===== src/rtl/uart_loader_pkg.sv =====
// Shared constants, state encodings and error-bit positions for the UART loader.
package uart_loader_pkg;

  localparam logic [7:0] SYNC = 8'hA5;
  localparam logic [7:0] ACK  = 8'h06;
  localparam logic [7:0] NAK  = 8'h15;

  // Positions inside the sticky err vector {overflow, timeout, framing}
  localparam int ERR_FRAMING  = 0;
  localparam int ERR_TIMEOUT  = 1;
  localparam int ERR_OVERFLOW = 2;

  typedef enum logic [2:0] {
    HUNT,
    LEN0,
    LEN1,
    PAYLOAD,
    WRITE,
    CHK,
    REPLY
  } FrameState;

  typedef enum logic [1:0] {
    RX_IDLE,
    RX_START,
    RX_DATA,
    RX_STOP
  } RxState;

endpackage


===== src/rtl/uart_loader_if.sv =====
// Memory write port driven by the loader: word address, word data, one-cycle strobe.
interface uart_loader_if #(
  parameter int ADDR_W = 23,
  parameter int DATA_W = 32
);
  logic [ADDR_W-1:0] addr;
  logic [DATA_W-1:0] data;
  logic              write;

  modport master (output addr, data, write);
  modport slave  (input  addr, data, write);
endinterface


===== src/rtl/uart_byte_rx.sv =====
// 8N1 byte receiver: synchronises rx, times the bits, checks the stop bit and
// pulses byteValid_o (or frameErr_o) on the cycle after the stop-bit sample.
module uart_byte_rx
  import uart_loader_pkg::*;
#(
  parameter int DIV = 434
) (
  input  logic       clk_i,
  input  logic       rstn_i,
  input  logic       rx_i,
  output logic       startDet_o,
  output logic       byteValid_o,
  output logic       frameErr_o,
  output logic [7:0] byteData_o
);
  localparam int CNT_W = $clog2(DIV);
  localparam logic [CNT_W-1:0] HALF = CNT_W'(DIV / 2 - 1);
  localparam logic [CNT_W-1:0] FULL = CNT_W'(DIV - 1);

  logic             rxMeta_q, rxSync_q, rxPrev_q;
  RxState           state_q, state_d;
  logic [CNT_W-1:0] cnt_q, cnt_d;
  logic [2:0]       bitIdx_q, bitIdx_d;
  logic [7:0]       shift_q, shift_d;
  logic             byteValid_q, byteValid_d;
  logic             frameErr_q, frameErr_d;
  logic             fall;

  assign fall        = rxPrev_q & ~rxSync_q;
  assign startDet_o  = (state_q == RX_IDLE) && fall;
  assign byteValid_o = byteValid_q;
  assign frameErr_o  = frameErr_q;
  assign byteData_o  = shift_q;

  // Two-flop synchroniser plus one history flop for falling-edge detection
  always_ff @(posedge clk_i) begin
    if (!rstn_i) begin
      rxMeta_q <= 1'b1;
      rxSync_q <= 1'b1;
      rxPrev_q <= 1'b1;
    end else begin
      rxMeta_q <= rx_i;
      rxSync_q <= rxMeta_q;
      rxPrev_q <= rxSync_q;
    end
  end

  // Receiver state and bit-timing registers
  always_ff @(posedge clk_i) begin
    if (!rstn_i) begin
      state_q     <= RX_IDLE;
      cnt_q       <= '0;
      bitIdx_q    <= '0;
      shift_q     <= '0;
      byteValid_q <= 1'b0;
      frameErr_q  <= 1'b0;
    end else begin
      state_q     <= state_d;
      cnt_q       <= cnt_d;
      bitIdx_q    <= bitIdx_d;
      shift_q     <= shift_d;
      byteValid_q <= byteValid_d;
      frameErr_q  <= frameErr_d;
    end
  end

  // Start re-check at half a bit, data every bit period LSB first, then stop check
  always_comb begin
    state_d     = state_q;
    cnt_d       = cnt_q + 1'b1;
    bitIdx_d    = bitIdx_q;
    shift_d     = shift_q;
    byteValid_d = 1'b0;
    frameErr_d  = 1'b0;
    case (state_q)
      RX_IDLE: begin
        cnt_d = '0;
        if (fall) state_d = RX_START;
      end
      RX_START: begin
        if (cnt_q == HALF) begin
          cnt_d    = '0;
          bitIdx_d = '0;
          state_d  = rxSync_q ? RX_IDLE : RX_DATA;
        end
      end
      RX_DATA: begin
        if (cnt_q == FULL) begin
          cnt_d    = '0;
          shift_d  = {rxSync_q, shift_q[7:1]};
          bitIdx_d = bitIdx_q + 1'b1;
          if (bitIdx_q == 3'd7) state_d = RX_STOP;
        end
      end
      RX_STOP: begin
        if (cnt_q == FULL) begin
          cnt_d   = '0;
          state_d = RX_IDLE;
          if (rxSync_q) byteValid_d = 1'b1;
          else          frameErr_d  = 1'b1;
        end
      end
      default: state_d = RX_IDLE;
    endcase
  end

endmodule


===== src/rtl/uart_loader.sv =====
// uart_loader: receives framed program images over 8N1, writes each word to
// memory with a one-cycle strobe and answers every frame with ACK or NAK.
module uart_loader
  import uart_loader_pkg::*;
#(
  parameter int CLK_HZ        = 50_000_000,
  parameter int BAUD          = 115200,
  parameter int ADDR_W        = 23,
  parameter int DATA_W        = 32,
  parameter int TIMEOUT_BYTES = 16
) (
  input  logic          clk_50mhz,
  input  logic          rstn,
  input  logic          enable,
  input  logic          rx,
  output logic          tx,
  uart_loader_if.master mem,
  output logic          busy,
  output logic [7:0]    xorc,
  output logic [2:0]    err
);
  localparam int DIV      = CLK_HZ / BAUD;
  localparam int BYTES    = DATA_W / 8;
  localparam int BIDX_W   = (BYTES > 1) ? $clog2(BYTES) : 1;
  localparam int CNT_W    = $clog2(DIV);
  localparam int TO_LIMIT = TIMEOUT_BYTES * 10 * DIV;
  localparam int TO_W     = $clog2(TO_LIMIT + 1);

  logic              rxStart, rxValid, rxErr;
  logic [7:0]        rxByte;
  FrameState         state_q, state_d;
  logic [ADDR_W-1:0] addr_q;
  logic [DATA_W-1:0] data_q;
  logic [15:0]       len_q, wordCnt_q;
  logic [BIDX_W-1:0] byteIdx_q;
  logic [7:0]        frameXor_q, xorc_q;
  logic [2:0]        err_q;
  logic              enablePrev_q;
  logic [TO_W-1:0]   toCnt_q;
  logic [9:0]        txShift_q;
  logic [CNT_W-1:0]  txCnt_q;
  logic [3:0]        txBitCnt_q;
  logic              txActive_q;
  logic              enableRise, inFrame, timeoutHit, lastByte, lastWord;
  logic              txDone, takePayload, loadReply, doWrite;

  uart_byte_rx #(.DIV(DIV)) u_rx (
    .clk_i       (clk_50mhz),
    .rstn_i      (rstn),
    .rx_i        (rx),
    .startDet_o  (rxStart),
    .byteValid_o (rxValid),
    .frameErr_o  (rxErr),
    .byteData_o  (rxByte)
  );

  assign enableRise = enable & ~enablePrev_q;
  assign inFrame    = (state_q != HUNT) && (state_q != REPLY);
  assign timeoutHit = inFrame && (toCnt_q == TO_W'(TO_LIMIT - 1));
  assign lastByte   = (byteIdx_q == BIDX_W'(BYTES - 1));
  assign lastWord   = (wordCnt_q == len_q - 16'd1);
  assign txDone     = txActive_q && (txCnt_q == CNT_W'(DIV - 1)) && (txBitCnt_q == 4'd9);
  assign doWrite    = (state_q == WRITE) && enable;

  assign mem.addr  = addr_q;
  assign mem.data  = data_q;
  assign mem.write = doWrite;
  assign tx        = txActive_q ? txShift_q[0] : 1'b1;
  assign busy      = (state_q != HUNT) || txActive_q;
  assign xorc      = xorc_q;
  assign err       = err_q;

  // Frame state register
  always_ff @(posedge clk_50mhz) begin
    if (!rstn) state_q <= HUNT;
    else       state_q <= state_d;
  end

  // Frame sequencing; disarm, framing errors and timeouts all fall back to HUNT
  always_comb begin
    state_d     = state_q;
    takePayload = 1'b0;
    loadReply   = 1'b0;
    if (!enable) begin
      state_d = HUNT;
    end else if (rxErr && (state_q != REPLY)) begin
      state_d = HUNT;
    end else if (timeoutHit) begin
      state_d = HUNT;
    end else begin
      case (state_q)
        HUNT:    if (rxValid && (rxByte == SYNC)) state_d = LEN0;
        LEN0:    if (rxValid) state_d = LEN1;
        LEN1:    if (rxValid) state_d = ({rxByte, len_q[7:0]} == 16'd0) ? CHK : PAYLOAD;
        PAYLOAD: begin
          if (rxValid) begin
            takePayload = 1'b1;
            if (lastByte) state_d = WRITE;
          end
        end
        WRITE:   state_d = lastWord ? CHK : PAYLOAD;
        CHK: begin
          if (rxValid) begin
            loadReply = 1'b1;
            state_d   = REPLY;
          end
        end
        REPLY:   if (txDone || !txActive_q) state_d = HUNT;
        default: state_d = HUNT;
      endcase
    end
  end

  // Word assembly, address/length tracking, checksums and sticky errors
  always_ff @(posedge clk_50mhz) begin
    if (!rstn) begin
      addr_q       <= '0;
      data_q       <= '0;
      len_q        <= '0;
      wordCnt_q    <= '0;
      byteIdx_q    <= '0;
      frameXor_q   <= '0;
      xorc_q       <= '0;
      err_q        <= '0;
      enablePrev_q <= 1'b0;
    end else begin
      enablePrev_q <= enable;
      if (state_q == HUNT) begin
        frameXor_q <= '0;
        wordCnt_q  <= '0;
        byteIdx_q  <= '0;
      end
      if ((state_q == LEN0) && rxValid) len_q[7:0]  <= rxByte;
      if ((state_q == LEN1) && rxValid) len_q[15:8] <= rxByte;
      if (takePayload) begin
        data_q[8*int'(byteIdx_q) +: 8] <= rxByte;
        byteIdx_q  <= lastByte ? '0 : byteIdx_q + 1'b1;
        frameXor_q <= frameXor_q ^ rxByte;
        xorc_q     <= xorc_q ^ rxByte;
      end
      if (doWrite) begin
        wordCnt_q <= wordCnt_q + 16'd1;
        addr_q    <= addr_q + 1'b1;
        if (&addr_q) err_q[ERR_OVERFLOW] <= 1'b1;
      end
      if (rxErr && enable) err_q[ERR_FRAMING] <= 1'b1;
      if (timeoutHit && enable) err_q[ERR_TIMEOUT] <= 1'b1;
      if (enableRise) begin
        addr_q <= '0;
        xorc_q <= '0;
        err_q  <= '0;
      end
    end
  end

  // Idle counter that restarts on every byte start while a frame is open
  always_ff @(posedge clk_50mhz) begin
    if (!rstn)                    toCnt_q <= '0;
    else if (!inFrame || rxStart) toCnt_q <= '0;
    else                          toCnt_q <= toCnt_q + 1'b1;
  end

  // Reply shifter: start bit, 8 data bits LSB first, stop bit; runs to completion once loaded
  always_ff @(posedge clk_50mhz) begin
    if (!rstn) begin
      txShift_q  <= '1;
      txCnt_q    <= '0;
      txBitCnt_q <= '0;
      txActive_q <= 1'b0;
    end else if (loadReply) begin
      txShift_q  <= {1'b1, (rxByte == frameXor_q) ? ACK : NAK, 1'b0};
      txCnt_q    <= '0;
      txBitCnt_q <= '0;
      txActive_q <= 1'b1;
    end else if (txActive_q) begin
      if (txCnt_q == CNT_W'(DIV - 1)) begin
        txCnt_q   <= '0;
        txShift_q <= {1'b1, txShift_q[9:1]};
        if (txBitCnt_q == 4'd9) txActive_q <= 1'b0;
        else                    txBitCnt_q <= txBitCnt_q + 4'd1;
      end else begin
        txCnt_q <= txCnt_q + 1'b1;
      end
    end
  end

endmodule


===== src/flat_wrapper.sv =====
// flat-port wrapper written by rule: the top's interface ports become plain ports
module uart_loader_flat import uart_loader_pkg::*;
#(
  parameter int CLK_HZ        = 50_000_000,
  parameter int BAUD          = 115200,
  parameter int ADDR_W        = 23,
  parameter int DATA_W        = 32,
  parameter int TIMEOUT_BYTES = 16
)
  (clk_50mhz, rstn, enable, rx, tx, busy, xorc, err, mem_addr, mem_data, mem_write);
  uart_loader_if #(.ADDR_W(ADDR_W), .DATA_W(DATA_W)) mem_i ();
  input  logic clk_50mhz;
  input  logic rstn;
  input  logic enable;
  input  logic rx;
  output logic tx;
  output logic busy;
  output logic [7:0] xorc;
  output logic [2:0] err;
  output wire logic [$bits(mem_i.addr)-1:0] mem_addr;
  output wire logic [$bits(mem_i.data)-1:0] mem_data;
  output wire logic [$bits(mem_i.write)-1:0] mem_write;
  assign mem_addr = mem_i.addr;
  assign mem_data = mem_i.data;
  assign mem_write = mem_i.write;
  uart_loader #(.CLK_HZ(CLK_HZ), .BAUD(BAUD), .ADDR_W(ADDR_W), .DATA_W(DATA_W), .TIMEOUT_BYTES(TIMEOUT_BYTES)) u_core (.clk_50mhz(clk_50mhz), .rstn(rstn), .enable(enable), .rx(rx), .tx(tx), .mem(mem_i), .busy(busy), .xorc(xorc), .err(err));
endmodule

===== config.mk =====
export PLATFORM = ihp-sg13g2
export DESIGN_NAME = uart_loader_flat
export DESIGN_NICKNAME = d
export VERILOG_FILES = /design/src/rtl/uart_loader_pkg.sv /design/src/rtl/uart_loader_if.sv /design/src/rtl/uart_byte_rx.sv /design/src/rtl/uart_loader.sv /design/src/flat_wrapper.sv
export SDC_FILE = /design/constraint.sdc
export NUM_CORES = 1
export LEC_CHECK = 0
export BUFFER_PORTS_ARGS = -buffer_cell sg13g2_buf_2
export CORE_UTILIZATION = 35
export DETAILED_ROUTE_END_ITERATION = 6
export GPL_TIMING_DRIVEN = 0
export PLACE_DENSITY = 0.56
export SLEW_MARGIN = 20
export SYNTH_ARGS = -nofsm -noshare
export SYNTH_HDL_FRONTEND = slang
export SYNTH_HIERARCHICAL = 1
export SYNTH_SLANG_ARGS = --single-unit

===== constraint.sdc =====
create_clock -name clk_50mhz -period 1.5 [get_ports clk_50mhz]
set_input_delay 0.15 -clock clk_50mhz [delete_from_list [all_inputs] [get_ports clk_50mhz]]
set_output_delay 0.15 -clock clk_50mhz [all_outputs]
set_load 0.02 [all_outputs]

==> qor.txt, run 1 <==
Pre-CTS WS = -633 ps
Critical path fanouts, max = 5
Number of tap cells inserted = 0
Setup repair after global routing missed its margin = true
Required time of the critical path = 1740 ps
Routed len/inst = 24.7 microns
Largest net degree at the start of global routing = 17
Share of the yosys chip area belonging to registers = 51.3%
Data arrival, critical path = 1810 ps
Cell area after technology mapping = 17,100 sq um
Number of global-route vias before repair = 8,004
Detailed-routing wirelength on Metal2 = 19.1 mm
Ys Warns = 5
Violations in the final reports = max-fanout violations, negative setup slack
Input/output buffers = 72
Most instantiated flip-flop cell in the synthesis netlist = sg13g2_dfrbpq_1
Cells after synthesis = 1,022
Global placer's final weighted congestion = 0.483
Sink Count = 179
Core occupancy in the finished layout = 45.8%
Period Utilization, post-route = 105%
Post-detailed-routing wire length = 35.6 mm
Aggregate global-route resource usage = 7.16%
Clock buffer depth = 3
Maximum level of the CTS H-tree = 5
Number of routed nets with antenna violations = 0
Total half-perimeter wirelength after legalization and detailed placement = 26.3 mm
Sequential Area = 8800 sq um
Achievable clock frequency = 637 MHz
Leakage power total = 1760 nW
Antenna violations before repair = 0
Relative contribution of combinational cells to total power = 1.3%
CP bufs+invs = 3
Cell internal pwr = 9.64 mW
Relative area change from synthesis to final layout = 29.5%
Die width = 256 microns
Worst Setup Slack, final = -68.7 ps
Starting DRC count in detailed routing = 327
Total length of routed Metal3 wires = 15.8 mm
Critical setup path kind = flop to flop
Cells along the critical path = and4_1 -> and3_2 -> and4_2 -> or3_1 -> buf_8 -> buf_16 -> buf_1 -> nor2_1 -> o21ai_1 -> a21oi_1
Pin slew with the least headroom to its limit = 399 ps
Count of fill cells added during filler insertion = 2,881
Run status = finished with violations
Path type of the worst min-delay path = input pin to flop
Final period demand of the worst path = 1570 ps
Clock share of power = 42.0%
Netlist cell types = 37
Library cell used as clock root buffer = sg13g2_buf_8
Total count of hold-check failures in the final report = 0
Skew final = 9.06 ps
Worst slew margin relative to its limit = 84.1%
Cell at the slowest stage of the critical path = sg13g2_and4_2
Max Cap Violations = 0
Count of placed standard cells in the final layout, fillers left out = 1,438
Number of setup violations in the final report = 23
Syn_area_per_cell = 16.7 sq um
CP peak stage delay = 210 ps
Initial core utilization = 35.4%
Core footprint = 48,300 sq um
Combined area of the multi-input logic cells = 7610 sq um
TritonCTS clock tree = done
Family with the most delay on the worst path = simple AND/OR/NAND/NOR gates
Register bit count reported by yosys = 179
Die area = 65,500 sq um
Post-detailed-route DRC marker count = 0
Fraction of final layout cells sized beyond drive strength 1 = 19.1%
Switching power as a share of total power = 14.9%
Clock-pin slew on the worst setup and hold paths = 30 ps
Clock insertion delay at the later pin of the skew report = 370 ps
Total CTS buffers = 49
WL Metal4 = 649 microns
Via count normalized by instance count = 5.41
Final Max Tran Viols = 0
Wire length of the first global-routing pass = 54.4 mm
Total Nets Final = 1,431
Vias post-DR = 7,786
Pins over their fanout limit = 1
Number of cell rows = 58
Die Y-Extent = 256 microns
Sequential share of power = 56.7%
Largest voltage drop on the vdd net = 13.2 mV
Number of iterations in the first detailed-routing pass = 5
CP startpoint kind = flop
Power density cells = 513 nW/um^2
Number of ports placed on the die boundary = 73
Critical Path End Type = flop
Ant. Diodes = 0
Overflow after GRT = 0
Number of instances in the placed design = 1,317
Net load switching power = 1.69 mW
Yosys cell counts (8+ instances only):
cell type | instances | share of area, %
sg13g2_or2_1 | 16 | 0.85
sg13g2_inv_1 | 33 | 1.1
sg13g2_nand2b_1 | 47 | 2.5
sg13g2_and3_1 | 8 | 0.59
sg13g2_nor2b_1 | 15 | 0.80
sg13g2_buf_1 | 50 | 2.1
sg13g2_nand2_1 | 87 | 3.7
sg13g2_xor2_1 | 39 | 3.3
sg13g2_mux2_1 | 22 | 2.3
sg13g2_buf_4 | 13 | 1.1
sg13g2_xnor2_1 | 46 | 3.9
sg13g2_nor2_1 | 106 | 4.5
sg13g2_nor3_1 | 29 | 1.5
sg13g2_nand3_1 | 31 | 1.6
sg13g2_and4_1 | 9 | 0.76
sg13g2_buf_2 | 10 | 0.53
sg13g2_o21ai_1 | 61 | 3.2
sg13g2_and2_1 | 37 | 2.0
sg13g2_dfrbpq_1 | 179 | 51
sg13g2_nand4_1 | 36 | 2.3
sg13g2_a21oi_1 | 88 | 4.7
cell usage in the layout (no fill, tap or decap), drive strengths merged, types with 36 or more instances in the layout:
cell,count
tiehi,179
buf,304
a21oi,89
nand2b,47
nor2,107
dfrbpq,179
nand2,87
xor2,39
and2,37
o21ai,61
xnor2,46
nand4,36
inv,47
registers in the layout, summed over array words and instances (netlist names), 2 cells and up:
register / flops
u_core/byteIdx_q: 2
u_core/err: 3
u_core/frameXor_q: 8
u_core/len_q: 16
u_core/mem.addr: 23
u_core/mem.data: 32
u_core/state_q: 3
u_core/toCnt_q: 17
u_core/txBitCnt_q: 4
u_core/txCnt_q: 9
u_core/txShift_q: 9
u_core/u_rx/bitIdx_q: 3
u_core/u_rx/byteData_o: 8
u_core/u_rx/cnt_q: 9
u_core/u_rx/state_q: 2
u_core/wordCnt_q: 16
u_core/xorc: 8
area by class of cell:
cell class / instances / share of cell area [%]
Buffer: 66 / 2.98
Clock inverter: 13 / 0.320
Clock buffer: 49 / 6.80
Sequential cell: 179 / 39.8
Timing Repair Buffer: 190 / 8.92
Multi-Input combinational cell: 728 / 34.4
Tie cell: 179 / 5.88
Inverter: 34 / 0.862
routing by layer:
metal	vias to the layer above	GRT usage, %	part of all wire (%)
Metal1	4230	-	-
Metal3	116	11.7	44
Metal2	3440	17.5	54
Metal5	-	0	0
Metal4	0	0	1.8
worst register-to-register path, delay by kind of cell, from the launching register on:
kind | cells | stage delay (ps)
AND/OR/NAND/NOR | 5 | 760
flip-flops | 1 | 190
buffers and inverters | 3 | 320
AO/OA/AOI/OAI | 2 | 190
final timing paths:
path	from	to	slack, ps	depth (start not counted)
setup / recovery	u_core/toCnt_q[3]	u_core/byteIdx_q[1]	-70	10
hold / removal	enable	u_core/err[1]	20	3
setup reg to reg	u_core/toCnt_q[3]	u_core/byteIdx_q[1]	-70	10
hold reg to reg	u_core/u_rx/rxMeta_q	u_core/u_rx/rxSync_q	270	1
power by group through the flow:
stage / clock (mW) / sequential (mW) / combinational, mW
2_1_floorplan: 0 / 6.48 / 0.0902
5_1_grt: 5.08 / 6.42 / 0.172
6_report: 4.76 / 6.43 / 0.148
4_1_cts: 4.85 / 6.43 / 0.142
3_3_place_gp: 0 / 6.49 / 0.125
3_5_place_dp: 0 / 6.49 / 0.139
cell families after synthesis:
logic type	after synthesis	share of synthesized area, %
AO/OA/AOI/OAI	166	9.22
buffers and inverters	113	5.68
flip-flops	179	51.3
multiplexers	23	2.56
other	2	0.0850
AND/OR/NAND/NOR	454	23.9
XOR/XNOR	85	7.22
stage by stage:
step,hold WS (ps),cell area (sq um),setup TNS (ps),power [mW]
after floorplan,247,18400,0,6.57
final,23.2,22100,-633,11.3
after global routing,4.77,22100,-4200,11.7
after CTS,7.65,21700,-4110,11.4
after global placement,256,19000,-10450,6.61
after detailed placement,261,19300,-25280,6.62
repair_timing:
item / in CTS / in global routing
endpoints found under the setup margin: 103 / 106
pin swaps: 31 / 50
setup buffers: 38 / 34
hold buffers: 1 / 0
hold endpoints to repair: 1 / 0
resized for setup: 89 / 68
Note: power is estimated with default switching activity, not from simulation.
==> run 2, diff against run 1 <==
==> constraint.sdc (replaced) <==
create_clock -name clk_50mhz -period 1.5 [get_ports clk_50mhz]
set_input_delay 0.45 -clock clk_50mhz [delete_from_list [all_inputs] [get_ports clk_50mhz]]
set_output_delay 0.45 -clock clk_50mhz [all_outputs]
set_load 0.02 [all_outputs]
==> run 2 against run 1 <==
  * The flow still finishes with violations (max-fanout violations, negative setup slack)
  * Non-clock buffer count up 22
  * Clock power about the same
  * Die area unchanged
  * Sequential cell count unchanged
  * Sequential share of layout area down 1.0 points
  * Critical path depth unchanged
  * Critical path type unchanged
==> qor.txt, run 2 (synthesized netlist as in run 1, its figures left out) <==
Run status = finished with violations (unchanged)
Violations in the final reports = max-fanout violations, negative setup slack (unchanged)
Detailed-routing wirelength on Metal2 = 18.9 mm (was 19.1 mm)
Total length of routed Metal3 wires = 16.1 mm (was 15.8 mm)
Overall power consumption = 11.4 mW (was 11.3 mW)
Number of iterations in the first detailed-routing pass = 5 (unchanged)
Top library cells by usage in the layout, fill and taps aside = 179 x sg13g2_tiehi, 169 x sg13g2_dfrbpq_1, 132 x sg13g2_buf_1 (was 179 x sg13g2_tiehi, 163 x sg13g2_dfrbpq_1, 123 x sg13g2_buf_1)
R2R Path Start = u_core/state_q[1] (was u_core/toCnt_q[3])
Uppermost routed layer = Metal5 (was Metal4)
Critical setup path kind = flop to flop (unchanged)
Overflow after GRT = 0 (unchanged)
Number of global-route vias before repair = 8,024 (was 8,004)
Source of the worst hold timing path = rx (was enable)
Largest net degree at the start of global routing = 17 (unchanged)
Relative area change from synthesis to final layout = 32.7% (was 29.5%)
Clock insertion delay at the later pin of the skew report = 380 ps (was 370 ps)
Critical path fanouts, max = 8 (was 5)
Aggregate global-route resource usage = 7.24% (was 7.16%)
Final Max Tran Viols = 0 (unchanged)
Global placer's final weighted congestion = 0.485 (was 0.483)
Final period demand of the worst path = 1590 ps (was 1570 ps)
Via count normalized by instance count = 5.47 (was 5.41)
Skew final = 10.6 ps (was 9.06 ps)
Final non-filler cell area = 22,700 sq um (was 22,100 sq um)
Initial core utilization = 35.4% (unchanged)
Worst Setup Slack, final = -93.7 ps (was -68.7 ps)
Largest voltage drop on the vdd net = 13.0 mV (was 13.2 mV)
Number of tap cells inserted = 0 (unchanged)
Data arrival, critical path = 1850 ps (was 1810 ps)
WL Metal4 = 746 microns (was 649 microns)
Achievable clock frequency = 627 MHz (was 637 MHz)
Period Utilization, post-route = 106% (was 105%)
Post-detailed-routing wire length = 35.8 mm (was 35.6 mm)
Clock-pin slew on the worst setup and hold paths = 30 ps (about the same)
Maximum level of the CTS H-tree = 5 (unchanged)
Antenna violations before repair = 0 (unchanged)
Library cell used as clock root buffer = sg13g2_buf_8 (unchanged)
Die area = 65,500 sq um (unchanged)
Input/output buffers = 72 (unchanged)
Pin slew with the least headroom to its limit = 315 ps (was 399 ps)
Count of fill cells added during filler insertion = 2,888 (was 2,881)
Setup repair after global routing missed its margin = true (unchanged)
Number of cell rows = 58 (unchanged)
Power density cells = 501 nW/um^2 (was 513 nW/um^2)
Hold_buf cts = 0 (was 1)
Critical Path End Type = flop (unchanged)
Worst slew margin relative to its limit = 87.4% (was 84.1%)
Routed len/inst = 24.5 microns (was 24.7 microns)
Count of placed standard cells in the final layout, fillers left out = 1,460 (was 1,438)
Number of setup violations in the final report = 11 (was 23)
Critical path startpoint = u_core/state_q[1] (was u_core/toCnt_q[3])
Total count of hold-check failures in the final report = 0 (unchanged)
Leakage power total = 1730 nW (was 1760 nW)
Setup total negative slack = -818 ps (was -633 ps)
Vias post-DR = 7,993 (was 7,786)
Ant. Diodes = 0 (unchanged)
Flip-flop count of the largest register after layout = 32 (unchanged)
Starting DRC count in detailed routing = 349 (was 327)
Worst hold-check slack = 231 ps (was 23.2 ps)
Sink Count = 179 (unchanged)
Die width = 256 microns (unchanged)
Number of routed nets with antenna violations = 0 (unchanged)
Pins over their fanout limit = 1 (unchanged)
CP startpoint kind = flop (unchanged)
Core footprint = 48,300 sq um (unchanged)
Instance area after placement = 19,300 sq um (unchanged)
Post-detailed-route DRC marker count = 0 (unchanged)
Required time of the critical path = 1760 ps (was 1740 ps)
Die Y-Extent = 256 microns (unchanged)
Number of instances in the placed design = 1,317 (unchanged)
Total half-perimeter wirelength after legalization and detailed placement = 25.9 mm (was 26.3 mm)
TritonCTS clock tree = done (unchanged)
Path type of the worst min-delay path = input pin to flop (unchanged)
Fraction of final layout cells sized beyond drive strength 1 = 21.0% (was 19.1%)
Number of ports placed on the die boundary = 73 (unchanged)
Pre-CTS WS = -740 ps (was -633 ps)
Clock buffer depth = 3 (unchanged)
Wire length of the first global-routing pass = 54.9 mm (was 54.4 mm)
Max Cap Violations = 0 (unchanged)
Total CTS buffers = 49 (unchanged)
Total Nets Final = 1,453 (was 1,431)
Core occupancy in the finished layout = 46.9% (was 45.8%)
Commonest non-fill, non-tap cell in the layout = sg13g2_tiehi (unchanged)
==> run 2: cell types whose count changed in the layout (fill, tap and decap cells not counted), moves of 4 or more <==
cell,delta
sg13g2_nor2_1,-5
sg13g2_nor3_2,+4
sg13g2_dfrbpq_2,-6
sg13g2_nor3_1,-4
sg13g2_nand2_1,-7
sg13g2_buf_1,+9
sg13g2_buf_8,+10
sg13g2_dfrbpq_1,+6
sg13g2_nor2_2,+5
sg13g2_nand2_2,+7
==> run 2: layout make-up <==
cell class                 instances  area (sq um)  share of cell area, %
buffer                            69           820                   3.62
clock buffer                      49          1500                   6.64
clock inverter                    13          70.8                  0.312
inverter                          34           198                  0.873
multi-input combinational        728          7720                   34.1
sequential                       179          8790                   38.8
tie                              179          1300                   5.73
timing repair buffer             209          2260                   9.96
==> run 2: routing by layer <==
layer	vias up	track usage (%)
Metal2	3560	17.6
Metal5	-	0
Metal4	2	0
Metal3	166	11.9
Metal1	4265	-
==> run 2: path summary, 6_finish.rpt <==
check	endpoint	depth (start not counted)	slack (ps)
min reg2reg	u_core/u_rx/rxSync_q	1	270
min	u_core/u_rx/rxMeta_q	2	230
max	u_core/mem.data[18]	10	-90
max reg2reg	u_core/mem.data[18]	10	-90
==> run 2: what timing repair did <==
item,in CTS,in global routing
setup buffers,68,36
resized for setup,90,111
setup endpoints to repair,100,112
pin swaps,30,59
==> run 2: critical path: stages (launching register included) <==
cell             delay (ps)
sg13g2_dfrbpq_2         190
sg13g2_nand2b_2         110
sg13g2_buf_1             80
sg13g2_nand3_1          100
sg13g2_and4_2           140
sg13g2_nor3_2           100
sg13g2_buf_4            120
sg13g2_nand3_1          240
sg13g2_buf_8            170
sg13g2_mux2_1           140
sg13g2_and2_1            80
==> run 2: power by group <==
group,internal [mW],switching [mW]
Sequential,6.43,0.00292
Clock,3.19,1.59
Combinational,0.0249,0.123
Total,9.64,1.71
